$ cat src/rtl/pulse_meter.sv
// Measures the spacing in clk cycles between successive events on sig and reports it
// with a one-cycle strobe; tracks consecutive matches against an expected spacing to assert lock.
module pulse_meter #(
  parameter int count_reg_size = 16,
  parameter int pulsemode      = 1,
  parameter int expected       = 2,
  parameter int lock_count     = 4
) (
  input  logic                      clk,
  input  logic                      rst_n,
  input  logic                      enable,
  input  logic                      sig,
  output logic [count_reg_size-1:0] period,
  output logic                      valid,
  output logic                      overflow,
  output logic                      match,
  output logic                      locked,
  output logic                      busy
);

  localparam int W  = count_reg_size;
  localparam int MW = $clog2(lock_count + 1);
  localparam logic [W-1:0]  CMAX = '1;
  localparam logic [W-1:0]  EXP  = W'(expected);
  localparam logic [MW-1:0] LOCK = MW'(lock_count);

  typedef enum logic [1:0] {IDLE, ARM, MEASURE} state_t;

  state_t         state, state_nxt;
  logic           sig_q, evt;
  logic [W-1:0]   cnt, cnt_inc;
  logic           sat, hit;
  logic           start, strobe;
  logic [MW-1:0]  mcnt;

  assign evt     = (pulsemode != 0) ? (sig & ~sig_q) : (sig ^ sig_q);
  assign cnt_inc = (cnt == CMAX) ? CMAX : cnt + 1'b1;
  assign hit     = (cnt == EXP) && !sat;

  always_ff @(posedge clk or negedge rst_n) begin
    if (!rst_n) state <= IDLE;
    else        state <= state_nxt;
  end

  // enable=0 wins over everything, including an event in the same cycle
  always_comb begin
    state_nxt = state;
    if (!enable) state_nxt = IDLE;
    else begin
      case (state)
        IDLE:    state_nxt = ARM;
        ARM:     if (evt) state_nxt = MEASURE;
        MEASURE: state_nxt = MEASURE;
        default: state_nxt = IDLE;
      endcase
    end
  end

  always_comb begin
    busy   = (state != IDLE);
    start  = enable && (state == ARM) && evt;
    strobe = enable && (state == MEASURE) && evt;
  end

  always_ff @(posedge clk or negedge rst_n) begin
    if (!rst_n) begin
      sig_q    <= 1'b0;
      cnt      <= '0;
      sat      <= 1'b0;
      period   <= '0;
      valid    <= 1'b0;
      overflow <= 1'b0;
      match    <= 1'b0;
    end else begin
      sig_q    <= sig;
      valid    <= strobe;
      overflow <= strobe & sat;
      match    <= strobe & hit;
      if (strobe) period <= sat ? CMAX : cnt;
      // the opening event and every measured event both restart the count at 1
      if (start || strobe) begin
        cnt <= {{(W-1){1'b0}}, 1'b1};
        sat <= 1'b0;
      end else if (enable && state == MEASURE) begin
        cnt <= cnt_inc;
        sat <= sat | (cnt_inc == CMAX);
      end
    end
  end

  always_ff @(posedge clk or negedge rst_n) begin
    if (!rst_n)      mcnt <= '0;
    else if (!enable) mcnt <= '0;
    else if (strobe) begin
      if (!hit)              mcnt <= '0;
      else if (mcnt != LOCK) mcnt <= mcnt + 1'b1;
    end
  end

  assign locked = (mcnt == LOCK);

endmodule

$ cat config.mk
export PLATFORM = ihp-sg13g2
export DESIGN_NAME = pulse_meter
export DESIGN_NICKNAME = d
export VERILOG_FILES = /design/src/rtl/pulse_meter.sv
export SDC_FILE = /design/constraint.sdc
export NUM_CORES = 1
export LEC_CHECK = 0
export BUFFER_PORTS_ARGS = -buffer_cell sg13g2_buf_2
export CAP_MARGIN = 0
export CORE_UTILIZATION = 52
export CTS_CLUSTER_DIAMETER = 150
export DETAILED_ROUTE_END_ITERATION = 8
export PLACE_DENSITY = 0.82
export SYNTH_ARGS = -nofsm -noshare
export SYNTH_HDL_FRONTEND = slang
export SYNTH_SLANG_ARGS = --single-unit
$ cat constraint.sdc
create_clock -name clk -period 1.1 [get_ports clk]
set_input_delay 0 -clock clk [delete_from_list [all_inputs] [get_ports clk]]
set_output_delay 0 -clock clk [all_outputs]
set_load 0.03 [all_outputs]
==> results of run 1 <==
[synthesized netlist by cell type, drive strengths merged (7+ instances only)]
cell	count	share of area [%]
nand4	7	2.0
a21oi	25	6.0
nor3	20	5.0
nand2	16	3.1
o21ai	28	6.7
nand3	12	2.9
a22oi	7	2.0
inv	32	4.6
buf	14	3.2
nor2	15	3.0
dfrbpq	42	54
[through the flow]
step	setup WS (ns)	cells	utilization [%]	area, sq um
6_report	-0.0512	332	65.6	4640
5_1_grt	-0.0896	332	65.6	4640
4_1_cts	0.000530	326	64.3	4540
3_5_place_dp	-0.0870	306	60.8	4300
3_3_place_gp	0.00912	306	60.8	4300
2_1_floorplan	0.00544	245	-	3810
[path summary, 6_finish.rpt]
path,startpoint,end,slack (ns),cells after the start
setup reg to reg,cnt[7]$_DFFE_PN0P_,cnt[13]$_DFFE_PN0P_,-0.05,6
setup / recovery,cnt[7]$_DFFE_PN0P_,cnt[13]$_DFFE_PN0P_,-0.05,6
max in group asynchronous,rst_n,cnt[6]$_DFFE_PN0P_,0.68,3
hold reg to reg,period[11]$_DFFE_PN0P_,period[11]$_DFFE_PN0P_,0.29,2
hold / removal,rst_n,cnt[0]$_DFFE_PN0P_,0.04,1
min in group clk,sig,state[0]$_DFFE_PN0P_,0.04,3
[where the power goes]
group / internal (mW) / switching [mW]
clock network: 0.317 / 0.335
registers: 2.23 / 0.0639
logic: 0.166 / 0.284
[per-layer routing]
metal / part of all wire, % / wire [um] / global-route usage [%] / vias to the layer above
Metal1: - / - / - / 1040
Metal3: 40 / 2840 / 10.1 / 73
Metal2: 53 / 3740 / 17.5 / 844
Metal4: 5.6 / 395 / 0.591 / 10
Metal5: 0.68 / 48 / 0 / -
[final cells by class]
class | instances | area (sq um)
fill | 356 | 2430
sequential | 42 | 2070
multi-input combinational | 157 | 1500
timing repair buffer | 86 | 726
inverter | 32 | 174
clock buffer | 9 | 131
clock inverter | 6 | 32.7
[kinds of logic (layout without fill, tap and decap cells)]
group | count (synthesis) | after routing | share of synthesized area, %
AOI/OAI and AO/OA | 62 | 62 | 15.3
buffers and inverters | 46 | 133 | 7.81
DFF | 42 | 42 | 54.0
and+or+nand+nor | 95 | 95 | 22.9
[repair_timing]
| action | in CTS | in global routing |
|---|---|---|
| gates resized for setup | 6 | 16 |
| pin swaps | 6 | 11 |
| endpoints found under the hold margin | 1 | 1 |
| endpoints found under the setup margin | 6 | 33 |
| setup buffers | 4 | 5 |
| hold buffers | 1 | 1 |
[flip-flops by register name, indices dropped and copies added, names as in the netlist]
| register | count |
|---|---|
| match | 1 |
| sig_q | 1 |
| sat | 1 |
| overflow | 1 |
| period | 16 |
| valid | 1 |
| cnt | 16 |
| state | 2 |
| mcnt | 3 |
==> results.sh, run 1 <==
export IMPL_finalMaxSlewViolations=0
export IMPL_critPathLaunchType="register"
export IMPL_synth_cells=245
export IMPL_drtIter0Drc=80
export IMPL_drv_fanout=0
export IMPL_cp_arrival_ns=1.25
export IMPL_track_usage_pct=6.79
export IMPL_cts_buffers=9
export IMPL_diodes=0
export IMPL_ys_warn_count=1
export IMPL_total_power_mw=3.39
export IMPL_clk_pin_slew_ns=0.05
export IMPL_drc_errors=0
export IMPL_path_max_fanout=6
export IMPL_cts_root_buffer="buf_4"
export IMPL_tns_ns=-0.0660
export IMPL_grt_max_degree=9
export IMPL_fin_crit_ns=1.15
export IMPL_viasPerCell=5.92
export IMPL_h_tree_depth=3
export IMPL_status="finished, violations left"
export IMPL_layout_common_cells="buf_1, inv_1, dfrbpq_1, buf_2, o21ai_1"
export IMPL_skew_ns=0.00604
export IMPL_rsz0062_at_grt="yes"
export IMPL_vdd_ir_drop_worst_mv=6.56
export IMPL_die_area_sq_mm=0.0145
export IMPL_ys_types=27
export IMPL_insertion_delay_ns=0.23
export IMPL_synth_seq_area_share_pct=54.0
export IMPL_hold_path_class="in -> async"
export IMPL_path_buf_inv=1
export IMPL_syn_num_nets=249
export IMPL_synth_seq_cells=42
export IMPL_final_nets=332
export IMPL_ios=25
export IMPL_setup_violations=3
export IMPL_fin_ws_ns=-0.0512
export IMPL_die_w_um=121
export IMPL_final_common_cell="buf_1"
export IMPL_core_area_sq_mm=0.00707
export IMPL_post_drt_wl_per_cell_um=21.1
export IMPL_timing_final_crit_share_pct=105
export IMPL_antenna_found_initial=0
export IMPL_place_hpwl_um=5330
export IMPL_cpLargestDelayFamily="simple AND/OR/NAND/NOR gates"
export IMPL_cts_sinks=42
export IMPL_gp_congestion=0.503
export IMPL_critPathCaptureType="register"
export IMPL_die_y_um=121
export IMPL_p_per_area_mw_per_mm2=731
export IMPL_drive_gt1_share_pct=19.9
export IMPL_syn_avg_cell_area_sq_um=15.6
export IMPL_tightest_slew_ns=0.219
export IMPL_grt_pass1_vias=1848
export IMPL_critical_path_required_ns=1.20
export IMPL_ys_flop_type="dfrbpq_1"
export IMPL_violations="setup timing"
export IMPL_grt_pass1_wl_um=11000
export IMPL_vias=1967
export IMPL_firstDrtPassIters=4
export IMPL_fp_row_count=22
export IMPL_hold_viol=0
export IMPL_start_util_pct=53.9
export IMPL_max_slew_margin_rel_pct=91.3
export IMPL_power_leakage_nw=177
export IMPL_drv_cap=0
export IMPL_cts_tree="built"
export IMPL_critical_path_max_stage_delay_ns=0.21
export IMPL_hold_slack_ns=0.0358
export IMPL_slowest_stage="nor3_2"
export IMPL_grt_overflow=0
export IMPL_crit_type="reg -> reg"
export IMPL_ant_nets=0
export IMPL_taps=0
export IMPL_port_buffer_count=24
export IMPL_cts_buffer_depth=2
export IMPL_drt_total_wl_um=7020
export IMPL_syn_area_sq_mm=0.00381
export IMPL_fmax_mhz=869
export IMPL_crit_chain="nand4_1, buf_2, nor3_2, nand2_2, o21ai_1, a22oi_1"
export IMPL_syn_to_final_growth_pct=21.7
No activity file was read; power rests on OpenSTA's default activity.
==> inputs of run 2 (changes only) <==
Settings changed: CORE_UTILIZATION 52 to 35, PLACE_DENSITY 0.82 to 0.6.
==> run 2 against run 1 <==
The run now ends clean. Non-clock buffer count up 1. Core utilization down 21 points. First-iteration DRC count up 44%. Largest power group unchanged. Via count up 0.71%. Highest routed layer is now Metal4. Sequential share of layout area down 0.55 points. Count of clock-buffer cells in the layout unchanged. Fmax up 7.1%. Power up 1.4%. Die area up 33%. Clock power up 3%.
==> results.sh, run 2 (same netlist as run 1, synthesis figures left out) <==
export IMPL_drv_cap=0
export IMPL_drt_total_wl_um=7220
export IMPL_clk_pin_slew_ns=0.05
export IMPL_nFillCells=671
export IMPL_diodes=0
export IMPL_hold_path_class="in -> async"
export IMPL_status="finished, final reports clean"
export IMPL_metal3_usage_pct=8.16
export IMPL_skew_ns=0.00838
export IMPL_fmax_mhz=930
export IMPL_viasPerCell=5.95
export IMPL_gr_usage_metal2_pct=13.5
export IMPL_vdd_ir_drop_worst_mv=5.83
export IMPL_start_util_pct=36.0
export IMPL_place_hpwl_um=5390
export IMPL_multiInputGateArea_sq_mm=0.00152
export IMPL_instances_no_fill=333
export IMPL_cp_arrival_ns=1.19
export IMPL_slowest_stage="dfrbpq_1"
export IMPL_post_place_cells=309
export IMPL_max_slew_margin_rel_pct=90.8
export IMPL_insertion_delay_ns=0.23
export IMPL_cts_buffer_depth=2
export IMPL_cts_tree="built"
export IMPL_reg_largest_list="cnt x16, period x16, mcnt x3"
export IMPL_drv_fanout=0
export IMPL_h_tree_depth=3
export IMPL_p_per_area_mw_per_mm2=732
export IMPL_grt_pass1_vias=1954
export IMPL_drive_gt1_share_pct=22.5
export IMPL_grt_busiest_layer="Metal2"
export IMPL_critPathLaunchType="register"
export IMPL_dp_slack_ns=0.0175
export IMPL_power_frac_clock_pct=19.5
export IMPL_reg2reg_from="cnt[9]$_DFFE_PN0P_"
export IMPL_post_drt_wl_per_cell_um=21.7
export IMPL_grt_pass1_wl_um=11400
export IMPL_layout_common_cells="buf_1, inv_1, buf_2, dfrbpq_1, o21ai_1"
export IMPL_drc_errors=0
export IMPL_track_usage_pct=5.25
export IMPL_tightest_slew_ns=0.231
export IMPL_crit_type="reg -> reg"
export IMPL_firstDrtPassIters=4
export IMPL_cts_root_buffer="buf_4"
export IMPL_r2r_end="cnt[12]$_DFFE_PN0P_"
export IMPL_finalMaxSlewViolations=0
export IMPL_antenna_found_initial=0
export IMPL_timing_final_crit_share_pct=97.7
export IMPL_taps=0
export IMPL_fp_row_count=27
export IMPL_drtIter0Drc=115
export IMPL_final_nets=333
export IMPL_path_max_fanout=7
export IMPL_ios=25
export IMPL_grt_metal4_usage_pct=0
export IMPL_setup_violations=0
export IMPL_reg2reg_depth=7
export IMPL_hold_viol=0
export IMPL_cts_buffers=9
export IMPL_p_switching_mw=0.713
export IMPL_reg2reg_slack_ns=0.03
export IMPL_grt_overflow=0
export IMPL_p_sw_share_pct=20.7
export IMPL_die_area_sq_mm=0.0194
export IMPL_core_area_sq_mm=0.0106
export IMPL_critPathCaptureType="register"
export IMPL_die_y_um=139
export IMPL_fin_crit_ns=1.07
export IMPL_die_w_um=139
export IMPL_design_area_sq_mm=0.00470
export IMPL_cts_sinks=42
export IMPL_total_power_mw=3.44
export IMPL_p_comb_share_pct=14.0
export IMPL_seqPwrFrac_pct=66.5
export IMPL_port_buffer_count=24
export IMPL_crit_chain="nand4_1, buf_1, nor3_2, buf_8, nand2_1, or3_1, nand3_1"
export IMPL_vias=1981
export IMPL_placed_area_sq_mm=0.00435
export IMPL_syn_to_final_growth_pct=23.2
export IMPL_grt_max_degree=9
export IMPL_gp_congestion=0.443
export IMPL_critical_path_required_ns=1.21
export IMPL_seq_area_sq_mm=0.00207
export IMPL_fin_ws_ns=0.0253
export IMPL_final_common_cell="buf_1"
export IMPL_critical_path_max_stage_delay_ns=0.22
export IMPL_power_leakage_nw=385
export IMPL_p_int_mw=2.73
export IMPL_ant_nets=0
## run 2: final cells by class
class / instances / area share [%]
clock buffers: 9 / 2.78
clock inverters: 6 / 0.696
inverters: 32 / 3.71
multi-input cells: 157 / 32.4
flip-flops and latches: 42 / 44.1
repair buffers: 87 / 16.3
## run 2: how the worst max path moves through the flow
stage | from | endpoint
floorplan | cnt[4]$_DFFE_PN0P_ | sat$_DFFE_PN0P_
global route | cnt[9]$_DFFE_PN0P_ | cnt[13]$_DFFE_PN0P_
finish | cnt[9]$_DFFE_PN0P_ | cnt[12]$_DFFE_PN0P_
detailed placement | state[0]$_DFFE_PN0P_ | cnt[5]$_DFFE_PN0P_
CTS | cnt[0]$_DFFE_PN0P_ | mcnt[0]$_DFFE_PN0P_
global placement | state[0]$_DFFE_PN0P_ | cnt[5]$_DFFE_PN0P_
## run 2: repair_timing
action | CTS | global route
resized for setup | 1 | 20
endpoints found under the setup margin | 2 | 33
hold buffers | 1 | 0
pin swaps | 0 | 9
setup buffers | 0 | 8
endpoints found under the hold margin | 1 | 0
## run 2: worst max-delay path: cells and delay by family, from the launching register on
| family | cells | cell delay (ns) |
|---|---|---|
| flip-flops | 1 | 0.22 |
| buffers and inverters | 2 | 0.23 |
| AND/OR/NAND/NOR | 5 | 0.50 |
## run 2: power groups by stage
stage | registers (mW) | clock network, mW | logic (mW)
after floorplan | 2.40 | 0 | 0.175
after global placement | 2.30 | 0 | 0.450
after detailed placement | 2.30 | 0 | 0.453
after CTS | 2.28 | 0.687 | 0.457
after global routing | 2.30 | 0.746 | 0.525
final | 2.29 | 0.670 | 0.483
## run 2: per-stage QoR
step                      utilization (%)  hold WS [ns]  setup TNS [ns]
final                                44.4        0.0220               0
after floorplan                         -        0.0322               0
after CTS                            42.8        0.0162               0
after global routing                 44.4       0.00475         -0.0981
after detailed placement             41.1         0.112               0
after global placement               41.1         0.113               0
## run 2: routing by layer
layer   part of all wire (%)  routed length, um  up-vias
Metal5                     0                  0        -
Metal4                   2.9                208        0
Metal3                    45               3230       31
Metal2                    52               3780      908
Metal1                     -                  -     1042
==> inputs of run 3 (changes only) <==
Settings changed: BUFFER_PORTS_ARGS -buffer_cell sg13g2_buf_2 to -buffer_cell sg13g2_buf_4, RECOVER_POWER set to 100.
==> run 3 against run 2 <==
Non-clock buffer count is 9 higher. Power decreased by 1.1%. Sequential cell count is the same. First-iteration DRC count grew 6.1%. Routed wire length up 0.57%. Largest cell class unchanged. Combinational power decreased by 7.2%. Critical path depth stayed put. Cell count is 2.7% higher.
==> results.sh, run 3 (same netlist as run 1, synthesis figures left out) <==
export IMPL_p_switching_mw=0.701
export IMPL_cp_arrival_ns=1.19
export IMPL_grt_pass1_vias=1955
export IMPL_grt_max_degree=9
export IMPL_finalMaxSlewViolations=0
export IMPL_taps=0
export IMPL_reg_largest_list="cnt x16, period x16, mcnt x3"
export IMPL_fmax_mhz=923
export IMPL_timing_final_crit_share_pct=98.4
export IMPL_p_int_mw=2.70
export IMPL_track_usage_pct=5.30
export IMPL_slowest_stage="dfrbpq_2"
export IMPL_antenna_found_initial=0
export IMPL_cts_buffer_depth=2
export IMPL_crit_type="reg -> reg"
export IMPL_drv_cap=0
export IMPL_cpLargestDelayFamily="simple AND/OR/NAND/NOR gates"
export IMPL_setup_violations=0
export IMPL_ios=25
export IMPL_tightest_slew_ns=0.236
export IMPL_core_area_sq_mm=0.0106
export IMPL_insertion_delay_ns=0.23
export IMPL_diodes=0
export IMPL_rsz0062_at_grt="yes"
export IMPL_status="finished, final reports clean"
export IMPL_final_nets=342
export IMPL_cts_sinks=42
export IMPL_seq_area_sq_mm=0.00207
export IMPL_multiInputGateArea_sq_mm=0.00149
export IMPL_final_common_cell="buf_1"
export IMPL_post_drt_wl_per_cell_um=21.2
export IMPL_clk_pin_slew_ns=0.05
export IMPL_cts_buffers=9
export IMPL_viasPerCell=5.80
export IMPL_p_comb_share_pct=13.2
export IMPL_fin_crit_ns=1.08
export IMPL_die_area_sq_mm=0.0194
export IMPL_drt_total_wl_um=7260
export IMPL_drtIter0Drc=122
export IMPL_path_max_fanout=6
export IMPL_ant_nets=0
export IMPL_fp_row_count=27
export IMPL_placed_area_sq_mm=0.00445
export IMPL_layout_common_cells="buf_1, inv_1, dfrbpq_1, o21ai_1, a21oi_1"
export IMPL_power_leakage_nw=383
export IMPL_die_w_um=139
export IMPL_drive_gt1_share_pct=12.3
export IMPL_hold_slack_ns=0.262
export IMPL_drc_errors=0
export IMPL_cts_tree="built"
export IMPL_critical_path_required_ns=1.21
export IMPL_critPathLaunchType="register"
export IMPL_p_per_area_mw_per_mm2=724
export IMPL_vdd_ir_drop_worst_mv=5.13
export IMPL_hold_viol=0
export IMPL_grt_overflow=0
export IMPL_grt_pass1_wl_um=11500
export IMPL_start_util_pct=36.0
export IMPL_seqPwrFrac_pct=67.2
export IMPL_h_tree_depth=3
export IMPL_syn_to_final_growth_pct=23.3
export IMPL_crit_chain="nand4_1, buf_2, nor3_2, buf_8, nand2_2, or2_1, a22oi_1"
export IMPL_max_slew_margin_rel_pct=90.6
export IMPL_fin_ws_ns=0.0171
export IMPL_skew_ns=0.00747
export IMPL_p_sw_share_pct=20.6
export IMPL_port_buffer_count=24
export IMPL_vias=1983
export IMPL_power_frac_clock_pct=19.6
export IMPL_place_hpwl_um=5390
export IMPL_gp_congestion=0.436
export IMPL_critPathCaptureType="register"
export IMPL_firstDrtPassIters=4
export IMPL_nFillCells=676
export IMPL_path_buf_inv=2
export IMPL_design_area_sq_mm=0.00470
export IMPL_dp_slack_ns=-0.0287
export IMPL_critical_path_max_stage_delay_ns=0.21
export IMPL_die_y_um=139
export IMPL_drv_fanout=0
export IMPL_hold_path_class="in -> reg"
export IMPL_cts_root_buffer="buf_4"
[run 3: changes by cell type in the layout (fill, tap and decap cells not counted), moves of 2 or more]
cell and delta:
dfrbpq_1 -2, buf_2 -32, buf_1 +40, nor3_2 -2, nor4_2 -3, dfrbpq_2 +2, nor3_1 +2, dlygate4sd3_1 +2
buf_4 -2, a21oi_1 -3, a21oi_2 +3, nor4_1 +3
[run 3: final timing paths]
path	from	end	slack, ns	cells after the start
worst max-delay path	cnt[0]$_DFFE_PN0P_	cnt[14]$_DFFE_PN0P_	0.02	7
worst min-delay path	sig	sig_q$_DFF_PN0_	0.26	2
worst max register to register	cnt[0]$_DFFE_PN0P_	cnt[14]$_DFFE_PN0P_	0.02	7
worst min register to register	period[11]$_DFFE_PN0P_	period[11]$_DFFE_PN0P_	0.29	2
max in group asynchronous	rst_n	period[4]$_DFFE_PN0P_	0.23	4
min in group asynchronous	rst_n	period[11]$_DFFE_PN0P_	0.43	2
[run 3: per-stage QoR]
| stage | cells | TNS (ns) | power, mW | util [%] |
|---|---|---|---|---|
| floorplan | 245 | 0 | 2.57 | - |
| global placement | 308 | 0 | 2.79 | 42.1 |
| detailed placement | 308 | -0.0737 | 2.80 | 42.1 |
| CTS | 330 | 0 | 3.46 | 44.5 |
| global route | 342 | -0.497 | 3.54 | 44.4 |
| finish | 342 | 0 | 3.40 | 44.4 |
[run 3: worst reg2reg max path, stage delays in order, from the launching register on]
cell	delay [ns]
dfrbpq_2	0.21
nand4_1	0.15
buf_2	0.13
nor3_2	0.11
buf_8	0.12
nand2_2	0.06
or2_1	0.11
a22oi_1	0.07
[run 3: per-layer routing]
| metal | vias to the layer above | track usage (%) | wire length (um) |
|---|---|---|---|
| Metal1 | 1060 | - | - |
| Metal2 | 888 | 14.3 | 4010 |
| Metal3 | 35 | 7.73 | 3090 |
| Metal4 | 0 | 0 | 164 |
| Metal5 | - | 0 | 0 |
[run 3: what timing repair did]
action,CTS,global route
setup buffers,4,12
hold buffers,3,0
pin swaps,3,18
hold endpoints to repair,5,0
gates resized for setup,0,21
setup endpoints to repair,10,30
[run 3: area by class of cell]
| class | instances | area share, % |
|---|---|---|
| clock buffers | 9 | 2.78 |
| flip-flops and latches | 42 | 44.1 |
| clock inverters | 6 | 0.695 |
| inverters | 32 | 3.71 |
| repair buffers | 96 | 16.9 |
| multi-input cells | 157 | 31.8 |
[run 3: power by group through the flow]
stage	clock network (mW)	registers [mW]	logic, mW
after floorplan	0	2.40	0.175
after global placement	0	2.31	0.482
after detailed placement	0	2.31	0.481
after CTS	0.682	2.29	0.489
after global routing	0.750	2.30	0.494
final	0.668	2.28	0.448
